## src/rtl/masked_and_driver.sv

```systemverilog
// masked_and_driver: runs one first-order masked AND through an external two-share
// gadget, using fresh LFSR masks per operation and a bounded wait for the gadget.
module masked_and_driver #(
    parameter int          D       = 2,
    parameter logic [15:0] SEED    = 16'hACE1,
    parameter int          TIMEOUT = 8
) (
    input  logic                 clk,
    input  logic                 rst,
    input  logic                 start,
    input  logic                 a,
    input  logic                 b,
    output logic [0:D-1]         ina,
    output logic [0:D-1]         inb,
    output logic [0:D*(D-1)/2-1] rin,
    output logic                 AndEnable,
    input  logic                 AndDone,
    input  logic [0:D-1]         out_sh,
    output logic                 busy,
    output logic                 done,
    output logic                 result,
    output logic                 err
);
    localparam int CW = $clog2(TIMEOUT + 1);

    typedef enum logic [2:0] {
        IDLE,
        MASK,
        RUN,
        UNMASK,
        DONE,
        ERR
    } state_t;

    state_t        state;
    state_t        state_d;
    logic [15:0]   lfsr;
    logic          lfsr_fb;
    logic [CW-1:0] cnt;
    logic [CW-1:0] cnt_inc;
    logic          timeout_hit;
    logic          a_q;
    logic          b_q;
    logic [0:D-1]  cap;

    // Taps 16,14,13,11 expressed on a register that shifts toward bit 0.
    assign lfsr_fb     = lfsr[0] ^ lfsr[2] ^ lfsr[3] ^ lfsr[5];
    assign cnt_inc     = cnt + CW'(1);
    assign timeout_hit = (cnt_inc == CW'(TIMEOUT));

    always_ff @(posedge clk or posedge rst) begin
        if (rst) begin
            state <= IDLE;
        end else begin
            state <= state_d;
        end
    end

    always_comb begin
        state_d = state;
        busy    = (state != IDLE);
        done    = (state == DONE);
        case (state)
            IDLE: begin
                if (start) begin
                    state_d = MASK;
                end
            end
            MASK: begin
                state_d = RUN;
            end
            RUN: begin
                if (AndDone) begin
                    state_d = UNMASK;
                end else if (timeout_hit) begin
                    state_d = ERR;
                end
            end
            UNMASK: begin
                state_d = DONE;
            end
            DONE: begin
                state_d = IDLE;
            end
            ERR: begin
                state_d = ERR;
            end
            default: begin
                state_d = IDLE;
            end
        endcase
    end

    always_ff @(posedge clk or posedge rst) begin
        if (rst) begin
            lfsr <= SEED;
        end else begin
            lfsr <= {lfsr_fb, lfsr[15:1]};
        end
    end

    // Plain operands live only in a_q/b_q; the gadget only ever sees them XORed with a mask.
    always_ff @(posedge clk or posedge rst) begin
        if (rst) begin
            ina       <= '0;
            inb       <= '0;
            rin       <= '0;
            AndEnable <= 1'b0;
            cnt       <= '0;
            cap       <= '0;
            a_q       <= 1'b0;
            b_q       <= 1'b0;
            result    <= 1'b0;
            err       <= 1'b0;
        end else begin
            case (state)
                IDLE: begin
                    if (start) begin
                        a_q <= a;
                        b_q <= b;
                    end
                end
                MASK: begin
                    ina       <= {a_q ^ lfsr[0], lfsr[0]};
                    inb       <= {b_q ^ lfsr[1], lfsr[1]};
                    rin       <= lfsr[2];
                    cnt       <= '0;
                    AndEnable <= 1'b1;
                end
                RUN: begin
                    cnt <= cnt_inc;
                    if (AndDone) begin
                        cap       <= out_sh;
                        AndEnable <= 1'b0;
                    end else if (timeout_hit) begin
                        AndEnable <= 1'b0;
                        err       <= 1'b1;
                    end
                end
                UNMASK: begin
                    result <= cap[0] ^ cap[1];
                    ina    <= '0;
                    inb    <= '0;
                    rin    <= '0;
                    a_q    <= 1'b0;
                    b_q    <= 1'b0;
                end
                default: begin
                end
            endcase
        end
    end

endmodule
```

## config.mk

```make
export PLATFORM = asap7
export DESIGN_NAME = masked_and_driver
export DESIGN_NICKNAME = d
export VERILOG_FILES = /design/src/rtl/masked_and_driver.sv
export SDC_FILE = /design/constraint.sdc
export NUM_CORES = 1
export LEC_CHECK = 0
export ABC_AREA = 1
export BUFFER_PORTS_ARGS = -buffer_cell BUFx2_ASAP7_75t_R
export CELL_PAD_IN_SITES_DETAIL_PLACEMENT = 1
export CELL_PAD_IN_SITES_GLOBAL_PLACEMENT = 1
export CORE_MARGIN = 3
export CORE_UTILIZATION = 48
export CORNER = BC
export DETAILED_ROUTE_END_ITERATION = 12
export GPL_TIMING_DRIVEN = 1
export PLACE_DENSITY = 0.86
export SLEW_MARGIN = 20
export SYNTH_ARGS = -nofsm -noshare
export SYNTH_HDL_FRONTEND = slang
export SYNTH_SLANG_ARGS = --single-unit
```

## constraint.sdc

```tcl
# times in ps, capacitances in fF
create_clock -name clk -period 200 [get_ports clk]
set_clock_uncertainty 15 [all_clocks]
set_input_delay 20 -clock clk [delete_from_list [all_inputs] [get_ports clk]]
set_output_delay 20 -clock clk [all_outputs]
set_load 5 [all_outputs]
```

* Yosys cells after proc, flatten, opt, wreduce, memory -nomap -nowiden *
Cells that the tools add are included.
Widths: inputs -> output; s select.

cells by class
  add/sub/neg operators = 1
  multiply operators = 0
  reductions and logical operators = 10
  bitwise gates (word level) = 7
  order comparisons = 0
  mux-type cells = 15
  shift-type cells = 0
  equal/unequal tests = 8
  divide/modulo/power cells = 0

operators with widths
  kind                 count
  $pmux 3 s5           1
  $mux 3               3
  $pmux 1 s2           4
  $pmux 2 s2           2
  $pmux 4 s2           1
  $reduce_and 2->1     4
  $eq 3x2->1 const B   2
  $eq 3x3->1 const B   2
  $reduce_bool 2->1    3
  $xor 1x1->1          6
  $add 4x1->4 const B  1
  $eq 4x4->1 const B   1
  $mux 1               4
  $eq 3x1->1 const B   1
  $logic_not 3->1      1
  $ne 3x3->1 const B   1
  $reduce_and 3->1     1
  $reduce_bool 3->1    1
  $ne 2x2->1 const B   1
  $not 1->1            1

word-level totals
  bits in latches = 0
  RAM bits = 0
  input bits = 8
  output and inout port bits = 10
  memories kept = 0
  register bits after elaboration = 35
  memory bits (read-only) = 0
  word-level logic and storage cells = 53

* Logic depth before layout (Yosys ltp) *
Gate-level depths: netlist of the first run.

  word-level depth = 5
  mapped depth = 7
  depth with buffers taken out = 6

* Worst setup path before layout of the first run *
No wires, ideal clock.

  kind = flip-flop to flip-flop
  start = register state[0]
  end = register a_q
  clock period less this slack = 163.9 ps
  slack = 36.1 ps
  buffers on the path = 0
  library setup time = 15.3 ps
  data required time = 169.7 ps
  cell stages (with the launch flop) = 6
  data arrival time = 133.6 ps
  path through = DFFASRHQNx1 > NAND2x2 > INVx1 > NAND2x1 > OAI21x1 > OAI21x1

between the ends
  cells in the longest elaborated chain, start to end = 3
  elaborated cells between the ends (all ways) = 6
  classes of those cells = 2 x eq/ne; 1 x mux; 3 x reduce/logical

RTL lines
  element                                                                  RTL line  text
  start, declared                                                          35        state_t state;
  start signal, assigned                                                   55        state <= state_d;
  $eq 3x2->1 / $logic_not 3->1 (equally long branches)                     116       case (state)
  $reduce_bool 2->1 (no source line) / $ne 2x2->1 (equally long branches)  -
  $reduce_and 2->1 (no source line)                                        -
  end signal, assigned                                                     111       a_q <= 1'b0;
  end signal, assigned                                                     119       a_q <= a;
  end signal, assigned                                                     145       a_q <= 1'b0;
  end, declared                                                            42        logic a_q;

Several ways; a longest one is shown, not always the timed one.
A chain may end at the register's enable or synchronous reset.

* Final worst setup path of the first run *
  start = register state[1]
  end = output port done

between the ends
  cells in the longest elaborated chain, start to end = 1

RTL lines
  element        RTL line  text
  $eq 3x3->1     62        done = (state == DONE);
  end, declared  20        output logic done,

Every way passes these cells.

==> impl_metrics.py, run 1 <==
metrics = {
    "status": {
        "status": "finished clean",
    },
    "sta": {
        "hold_viol": 0,
        "setup-violations-final": 0,
        "fmax_mhz": 5160,
        "rsz0062_at_grt": "no",
        "period_share_pct": 96.8,
        "period_minus_slack_ps": 194,
        "relSlewSlack_pct": 66.0,
        "slew_violations": 0,
        "tightest_slew_ps": 109,
        "setup_tns_ps": 0,
    },
    "logic_synthesis": {
        "ys_warn_count": 1,
        "yosysTopAreaCell": "DFFASRHQNx1",
        "synth_seq_cells": 35,
        "yosysMostFrequentCell": "DFFASRHQNx1",
        "synth_area_per_cell_um2": 0.164,
        "yosysTopAreaCellShare_pct": 58.7,
        "ys.flop_type": "DFFASRHQNx1",
        "ys_seq_area_share_pct": 58.7,
        "synth_top_cells_by_area": "DFFASRHQNx1 (59%), INVx1 (6.6%), XOR2x2 (5.0%)",
        "netlist_instances": 138,
        "synth_cell_type_count": 22,
        "async_flop_share_pct": 100,
        "synthTopCellsByCount": "DFFASRHQNx1 (35), INVx1 (34), NOR2x1 (12)",
        "syn_area_um2": 22.6,
    },
    "finish": {
        "finalNonFillerCells": 271,
        "fillerInstances": 336,
        "syn2layout_area_growth_pct": 30.7,
        "num_antenna_cells": 0,
        "design_area_um2": 29.6,
        "drive_above_1_share_pct": 32.3,
        "finalNetCount": 230,
    },
    "power": {
        "p_leak_nw": 13.0,
        "power.density_mw_per_mm2": 30700,
        "ir_drop_v": 0.00574,
    },
    "routing": {
        "wire_per_inst_um": 1.69,
        "detail_route.wirelength_um": 457,
        "first_pass_iters": 2,
        "vias": 1412,
        "vias_per_cell": 5.21,
        "drc": 0,
        "ant_nets": 0,
        "drt_iter0_markers": 34,
    },
    "placement": {
        "placed_area_um2": 26.9,
        "gp_congestion": 0.510,
        "port_buffers": 17,
        "placed_cells": 239,
        "hpwl_um": 325,
    },
    "global_routing": {
        "grt_pass1_wl_um": 716,
        "overflow": 0,
        "grt_max_degree": 17,
        "first_global_vias": 1426,
        "grt_util_all_layers_pct": 3.44,
    },
    "floorplanning": {
        "pin_count": 18,
        "dieWidth_um": 12.9,
        "coreArea_um2": 44.1,
        "start_util_pct": 51.3,
        "rows": 24,
        "die-area_um2": 165,
        "die_h_um": 12.9,
    },
    "run": {
        "maxCapViolations": 0,
    },
    "critical_path": {
        "r2r-end": "cap[0]",
        "end_kind": "output port",
        "r2r_setup_slack_ps": 7,
        "cp-endpoint": "done",
        "crit_path_max_fanout": 5,
        "reg2reg_depth": 7,
        "cp-start-kind": "flop",
        "crit_type": "flop to output port",
        "startpoint": "state[1]",
        "cp.required_ps": 165,
        "critical_path_arrival_ps": 159,
        "r2r-start": "state[0]",
    },
    "clock_network": {
        "clock-sinks": 35,
        "cts-root-buf": "BUFx2",
        "cts_buffers": 5,
        "insertion_delay_ps": 39,
        "cts_tree": "done",
        "cts_buffer_depth": 2,
        "cts_max_level": 2,
        "clk_pin_slew_ps": 25,
    },
    "min_path": {
        "hold_class": "primary input to flop",
    },
}
report_power, final:
| group | switching (mW) | internal, mW | total [mW] |
|---|---|---|---|
| registers | 0.0395 | 0.251 | 0.290 |
| logic | 0.257 | 0.176 | 0.433 |
| clock network | 0.0901 | 0.0924 | 0.183 |
per-layer routing:
metal  wire length, um  vias to the layer above  part of all wire (%)  global-route usage (%)
M7                   0                        -                     0                       0
M6                   0                        0                     0                       0
M5                  11                        0                   2.4                    1.15
M4                  32                       16                   7.0                    1.49
M3                 252                       66                    55                    7.44
M2                 161                      790                    35                    6.55
M1                   -                      540                     -                       -
critical path: stages, from the launching register on:
cell         delay [ps]
DFFASRHQNx1          57
BUFx3                23
AND3x1               20
BUFx3                17
flip-flops by register name, summed over array words and instances, names as in the netlist:
name	flops
a_q	1
AndEnable	1
cap	2
rin	1
result	1
cnt	4
inb	2
ina	2
lfsr	16
state	3
err	1
b_q	1
cells by family (layout without fill, tap and decap cells):
kind of cell | count (synthesis) | in the layout | synth area share (%)
AOI/OAI and AO/OA | 19 | 19 | 9.99
xor gates and xnor gates | 8 | 8 | 5.67
buffers and inverters | 38 | 89 | 8.19
DFF | 35 | 35 | 58.7
other | 1 | 35 | 0.193
and+or+nand+nor | 37 | 37 | 17.3
stage by stage:
stage | power, mW | hold WS, ps | utilization (%) | setup WS, ps
floorplan | 0.616 | 6.49 | - | 36.1
global placement | 0.664 | 16.4 | 60.9 | 29.0
detailed placement | 0.675 | 16.5 | 60.9 | 24.8
CTS | 0.891 | 4.84 | 66.5 | 0.281
global route | 0.942 | 5.01 | 67.0 | 0.279
finish | 0.906 | 6.63 | 67.0 | 6.33
layout make-up:
type                            count  area [um^2]  share of cell area, %
Tap cell                           48         1.40                   4.74
Clock buffer                        7        0.773                   2.61
Tie cell                           35         1.53                   5.18
Multi-Input combinational cell     64         7.45                   25.2
Timing Repair Buffer               45         3.43                   11.6
Clock inverter                      1       0.0729                  0.247
Inverter                           36         1.63                   5.53
Sequential cell                    35         13.3                   44.9
worst min-delay path by stage:
stage	startpoint	end	depth (start not counted)
2_1_floorplan	out_sh[0]	cap[0]	2
3_3_place_gp	lfsr[6]	lfsr[5]	1
3_5_place_dp	lfsr[11]	lfsr[10]	1
4_1_cts	AndDone	AndEnable	5
5_1_grt	AndDone	AndEnable	5
6_report	AndDone	AndEnable	5
layout by cell type, fill, tap and decap left out:
| cell | instances |
|---|---|
| OAI22x1 | 1 |
| NOR2x2 | 1 |
| NAND3x1 | 5 |
| NAND2x2 | 4 |
| INVx2 | 2 |
| AND4x1 | 1 |
| TIEHIx1 | 35 |
| XOR2x2 | 7 |
| AO21x1 | 2 |
| XNOR2x2 | 1 |
| INVx1 | 33 |
| BUFx3 | 10 |
| AND2x2 | 3 |
| INVx3 | 2 |
| NOR2x1 | 12 |
| AND3x1 | 1 |
| OAI21x1 | 8 |
| NAND2x1 | 10 |
| DFFASRHQNx1 | 35 |
| BUFx8 | 1 |
| AOI21x1 | 3 |
| BUFx2 | 40 |
| AO22x1 | 5 |
| BUFx12 | 1 |
repair_timing:
item                                   CTS  global route
setup endpoints to repair                2             2
setup buffers                            2             2
endpoints found under the hold margin   13             0
resized for setup                        0             3
hold buffers                            20             0
pin swaps                                0             1
(Power assumes the default switching activity.)
==> inputs of run 2 (changes only) <==
--- a/config.mk
+++ b/config.mk
@@ -15,6 +15,7 @@
 export DETAILED_ROUTE_END_ITERATION = 12
 export GPL_TIMING_DRIVEN = 1
 export PLACE_DENSITY = 0.86
+export REMOVE_ABC_BUFFERS = 1
 export SLEW_MARGIN = 20
 export SYNTH_ARGS = -nofsm -noshare
 export SYNTH_HDL_FRONTEND = slang
==> run 2 against run 1 <==
  * Maximum frequency shrank 0.66%
  * Die area did not move
  * Highest routed layer unchanged
  * Combinational power is 3% higher
  * Register-to-register slack worse by 2 ps
  * Sequential cell count stayed put
  * Worst hold slack got worse by 5.0 ps
  * Setup slack got worse by 1.3 ps
  * First-iteration DRC count is 62% lower
  * Clock power decreased by 30%
==> impl_metrics.py, run 2 (synthesis results as in run 1) <==
metrics = {
    "status": {
        "status": "finished clean",
    },
    "placement": {
        "gp_congestion": 0.493,
        "dp_slack_ps": 26.6,
        "placed_area_um2": 26.9,
        "hpwl_um": 318,
        "port_buffers": 17,
    },
    "global_routing": {
        "first_global_vias": 1435,
        "grt_util_all_layers_pct": 3.38,
        "grt_max_degree": 18,
        "grt_pass1_wl_um": 709,
        "overflow": 0,
    },
    "finish": {
        "fillerInstances": 335,
        "largest_reg_flops": 16,
        "final_common_cell": "BUFx2",
        "finalNetCount": 232,
        "final_cell_mix": "BUFx2 (39), DFFASRHQNx1 (35), TIEHIx1 (35), INVx1 (33), BUFx3 (13)",
        "num_antenna_cells": 0,
        "design_area_um2": 29.4,
        "syn2layout_area_growth_pct": 30.1,
        "regMostFlops": "lfsr",
        "drive_above_1_share_pct": 32.6,
        "seq_area_um2": 13.3,
        "multiInputGateArea_um2": 7.45,
        "reg.largest.list": "lfsr: 16 flops, cnt: 4 flops, state: 3 flops",
    },
    "critical_path": {
        "critical_path_arrival_ps": 207,
        "critPathMaxStageDelay_ps": 47,
        "reg2reg_depth": 8,
        "r2r-end": "cap[1]",
        "path_cells": "BUFx3 > BUFx3 > NOR2x2 > NAND2x2 > NOR2x1 > BUFx2 > AOI21x1 > BUFx2",
        "cp-start-kind": "flop",
        "end_kind": "flop",
        "crit_type": "flop to flop",
        "slowest_stage": "DFFASRHQNx1",
        "cp.required_ps": 212,
        "crit_path_max_fanout": 6,
        "r2r-start": "state[1]",
        "path_delay_family": "buffers and inverters",
        "r2r_setup_slack_ps": 5,
        "cp.depth": 8,
        "cp.buffers_inverters": 4,
    },
    "routing": {
        "drt_iter0_markers": 13,
        "ant_nets": 0,
        "vias_per_cell": 5.14,
        "detail_route.wirelength_um": 446,
        "first_pass_iters": 2,
        "drc": 0,
        "wire_per_inst_um": 1.64,
        "vias": 1399,
    },
    "clock_network": {
        "cts_tree": "done",
        "cts-root-buf": "BUFx2",
        "cts_buffer_depth": 2,
        "cts_buffers": 5,
        "cts_max_level": 2,
        "insertion_delay_ps": 38,
        "clk_pin_slew_ps": 25,
        "clock-sinks": 35,
    },
    "sta": {
        "relSlewSlack_pct": 63.0,
        "period_share_pct": 97.5,
        "slew_violations": 0,
        "hold_slack_ps": 1.66,
        "setup-violations-final": 0,
        "tightest_slew_ps": 118,
        "period_minus_slack_ps": 195,
        "hold_viol": 0,
        "fmax_mhz": 5130,
        "setup_ws_ps": 5.03,
    },
    "floorplanning": {
        "rows": 24,
        "coreArea_um2": 44.1,
        "die-area_um2": 165,
        "die_h_um": 12.9,
        "pin_count": 18,
        "start_util_pct": 51.3,
        "dieWidth_um": 12.9,
    },
    "power": {
        "ir_drop_v": 0.00688,
        "power.density_mw_per_mm2": 29300,
        "p_leak_nw": 13.0,
    },
    "run": {
        "maxCapViolations": 0,
    },
    "min_path": {
        "hold_class": "primary input to asynchronous set/reset pin",
    },
}
-- run 2: changes by cell type in the layout (fill, tap and decap cells not counted), sizes merged --
cell,previous run,this run
INV,37,38
-- run 2: layout make-up --
| type | instances | area share [%] |
|---|---|---|
| Sequential cell | 35 | 45.1 |
| Multi-Input combinational cell | 64 | 25.3 |
| Timing Repair Buffer | 47 | 12.3 |
| Inverter | 36 | 5.55 |
| Tie cell | 35 | 5.20 |
| Tap cell | 48 | 4.76 |
| Clock buffer | 5 | 1.24 |
| Clock inverter | 2 | 0.545 |
-- run 2: worst max-delay path by stage --
stage	start	endpoint	slack, ps
floorplan	state[2]	a_q	26
global placement	state[0]	cap[1]	30
detailed placement	state[0]	cap[1]	27
CTS	state[2]	done	0.5
global route	state[1]	cap[1]	-1
finish	state[1]	cap[1]	5
-- run 2: routing by layer --
metal | track usage, % | wire [um] | vias up
M1 | - | - | 543
M3 | 6.93 | 239 | 61
M4 | 1.90 | 41 | 12
M7 | 0 | 0 | -
M6 | 0 | 0 | 0
M2 | 6.63 | 155 | 783
M5 | 0.929 | 9 | 0
-- run 2: repair_timing --
| item | 4_1_cts | 5_1_grt |
|---|---|---|
| setup endpoints to repair | 2 | 3 |
| endpoints found under the hold margin | 14 | 0 |
| gates cloned | 0 | 0 |
| setup buffers | 4 | 3 |
| pin swaps | 0 | 2 |
| hold buffers | 19 | 0 |
| resized for setup | 0 | 3 |
-- run 2: power breakdown --
part / switching (mW) / total, mW / internal [mW]
Sequential: 0.0366 / 0.288 / 0.251
Clock: 0.0890 / 0.129 / 0.0397
Combinational: 0.259 / 0.444 / 0.185
-- run 2: tightest hold or removal path, stage by stage --
cell	delay, ps
BUFx2	10
BUFx2	12
INVx1	42
-- run 2: per-stage QoR --
step                total power, mW  setup TNS, ps  utilization, %  cells
global route                  0.897          -1.41            66.7    272
floorplan                     0.604              0               -    170
detailed placement            0.672              0            60.9    239
global placement              0.663              0            60.9    239
finish                        0.861              0            66.7    272
CTS                           0.847              0            66.0    269
==> inputs of run 3 (changes only) <==
--- a/config.mk
+++ b/config.mk
@@ -13,9 +13,8 @@
 export CORE_UTILIZATION = 48
 export CORNER = BC
 export DETAILED_ROUTE_END_ITERATION = 12
-export GPL_TIMING_DRIVEN = 1
+export GPL_TIMING_DRIVEN = 0
 export PLACE_DENSITY = 0.86
-export REMOVE_ABC_BUFFERS = 1
 export SLEW_MARGIN = 20
 export SYNTH_ARGS = -nofsm -noshare
 export SYNTH_HDL_FRONTEND = slang
==> constraint.sdc (replaced) <==
# times in ps, capacitances in fF
create_clock -name clk -period 200 [get_ports clk]
set_clock_uncertainty 15 [all_clocks]
set_input_delay 20 -clock clk [delete_from_list [all_inputs] [get_ports clk]]
set_output_delay 20 -clock clk [all_outputs]
set_load 0.5 [all_outputs]
==> run 3 against run 2 <==
  * Setup slack better by 3.9 ps
  * Non-clock buffer count is 5 lower
  * Register-to-register slack improved by 4 ps
  * Die area is the same
  * Sequential power hardly changed
  * Cell count decreased by 1.5%
  * Count of clock-buffer cells in the layout is 2 higher
  * Power shrank 0.40%
  * Maximum frequency increased by 2.0%
  * Global-route usage grew 0.10 points
  * Clock power rose by 29%
  * Critical path type is now flop to output port
==> impl_metrics.py, run 3 (synthesis results as in run 1) <==
metrics = {
    "floorplanning": {
        "start_util_pct": 51.3,
        "dieWidth_um": 12.9,
        "rows": 24,
        "pin_count": 18,
        "coreArea_um2": 44.1,
        "die-area_um2": 165,
        "die_h_um": 12.9,
    },
    "sta": {
        "fmax_mhz": 5230,
        "relSlewSlack_pct": 26.8,
        "period_minus_slack_ps": 191,
        "hold_viol": 0,
        "setup-violations-final": 0,
        "period_share_pct": 95.5,
        "slew_violations": 0,
        "rsz0062_at_grt": "no",
        "tightest_slew_ps": 234,
        "setup_tns_ps": 0,
        "setup_ws_ps": 8.91,
    },
    "finish": {
        "final_common_cell": "BUFx2",
        "largest_reg_flops": 16,
        "drive_above_1_share_pct": 31.4,
        "regMostFlops": "lfsr",
        "num_antenna_cells": 0,
        "reg.largest.list": "lfsr: 16 flops, cnt: 4 flops, state: 3 flops",
        "finalNetCount": 227,
        "syn2layout_area_growth_pct": 29.4,
        "final_cell_mix": "BUFx2 (41), DFFASRHQNx1 (35), TIEHIx1 (35), INVx1 (33), NOR2x1 (12)",
    },
    "critical_path": {
        "cp-start-kind": "flop",
        "crit_path_max_fanout": 6,
        "critical_path_arrival_ps": 156,
        "crit_type": "flop to output port",
        "end_kind": "output port",
        "cp.required_ps": 165,
    },
    "routing": {
        "ant_nets": 0,
        "vias_per_cell": 5.38,
        "detail_route.wirelength_um": 468,
        "first_pass_iters": 2,
        "drc": 0,
        "vias": 1441,
        "wire_per_inst_um": 1.75,
        "drt_iter0_markers": 41,
    },
    "clock_network": {
        "cts_buffer_depth": 2,
        "clock-sinks": 35,
        "clk_pin_slew_ps": 24,
        "cts-root-buf": "BUFx2",
        "cts_buffers": 5,
        "cts_max_level": 2,
        "cts_tree": "done",
        "insertion_delay_ps": 39,
    },
    "placement": {
        "dp_slack_ps": 24.2,
        "port_buffers": 17,
        "gp_congestion": 0.500,
        "hpwl_um": 309,
    },
    "global_routing": {
        "grt_pass1_wl_um": 724,
        "overflow": 0,
        "first_global_vias": 1443,
        "grt_max_degree": 36,
        "grt_util_all_layers_pct": 3.48,
    },
    "status": {
        "status": "finished clean",
    },
    "power": {
        "totalPowerFinal_mw": 0.857,
        "power.density_mw_per_mm2": 29300,
        "ir_drop_v": 0.00578,
        "p_leak_nw": 12.9,
    },
    "min_path": {
        "hold_class": "primary input to flop",
    },
    "run": {
        "maxCapViolations": 0,
    },
}
[run 3: final timing paths]
path / start / to / slack, ps / cells after the start
min reg2reg: lfsr[13] / lfsr[12] / 15 / 1
min in group asynchronous: rst / rin / 21 / 2
max reg2reg: state[2] / cap[0] / 9 / 8
max in group asynchronous: rst / lfsr[6] / 68 / 2
min: start / state[0] / 10 / 6
max: state[2] / busy / 9 / 5
[run 3: final cells by class]
cell class / count / area [um^2]
Multi-Input combinational cell: 64 / 7.45
Inverter: 36 / 1.63
Tap cell: 48 / 1.40
Buffer: 2 / 0.233
Tie cell: 35 / 1.53
Fill cell: 331 / 14.8
Clock inverter: 1 / 0.0875
Clock buffer: 7 / 0.671
Timing Repair Buffer: 40 / 2.99
Sequential cell: 35 / 13.3
[run 3: worst max-delay path, stage by stage, from the launching register on]
cell         delay [ps]
DFFASRHQNx1          45
BUFx6f               18
NAND2x2              13
INVx2                10
NAND2x1              13
BUFx2                16
[run 3: metrics by stage]
stage / cell area, um^2 / hold WS (ps) / std cells / util (%)
after floorplan: 24.1 / 6.49 / 172 / -
after global placement: 26.7 / 16.5 / 237 / 60.6
after detailed placement: 26.7 / 16.3 / 237 / 60.6
after CTS: 28.9 / 4.42 / 264 / 65.5
after global routing: 29.3 / 9.85 / 268 / 66.4
final: 29.3 / 10.1 / 268 / 66.4
[run 3: layer usage]
metal | vias up | wire length [um] | track usage (%)
M7 | - | 0 | 0
M6 | 0 | 0 | 0
M5 | 0 | 13 | 0.953
M4 | 16 | 36 | 1.42
M3 | 60 | 255 | 7.89
M2 | 831 | 163 | 6.44
M1 | 534 | - | -
[run 3: power by group]
part	internal (mW)	total [mW]	switching, mW
registers	0.251	0.285	0.0337
logic	0.175	0.405	0.230
clock network	0.0769	0.167	0.0905
[run 3: what timing repair did]
action | in CTS | in global routing
gates resized for setup | 0 | 1
hold buffers | 18 | 0
endpoints found under the hold margin | 7 | 0
pin swaps | 0 | 2
setup buffers | 1 | 4
setup endpoints to repair | 1 | 3
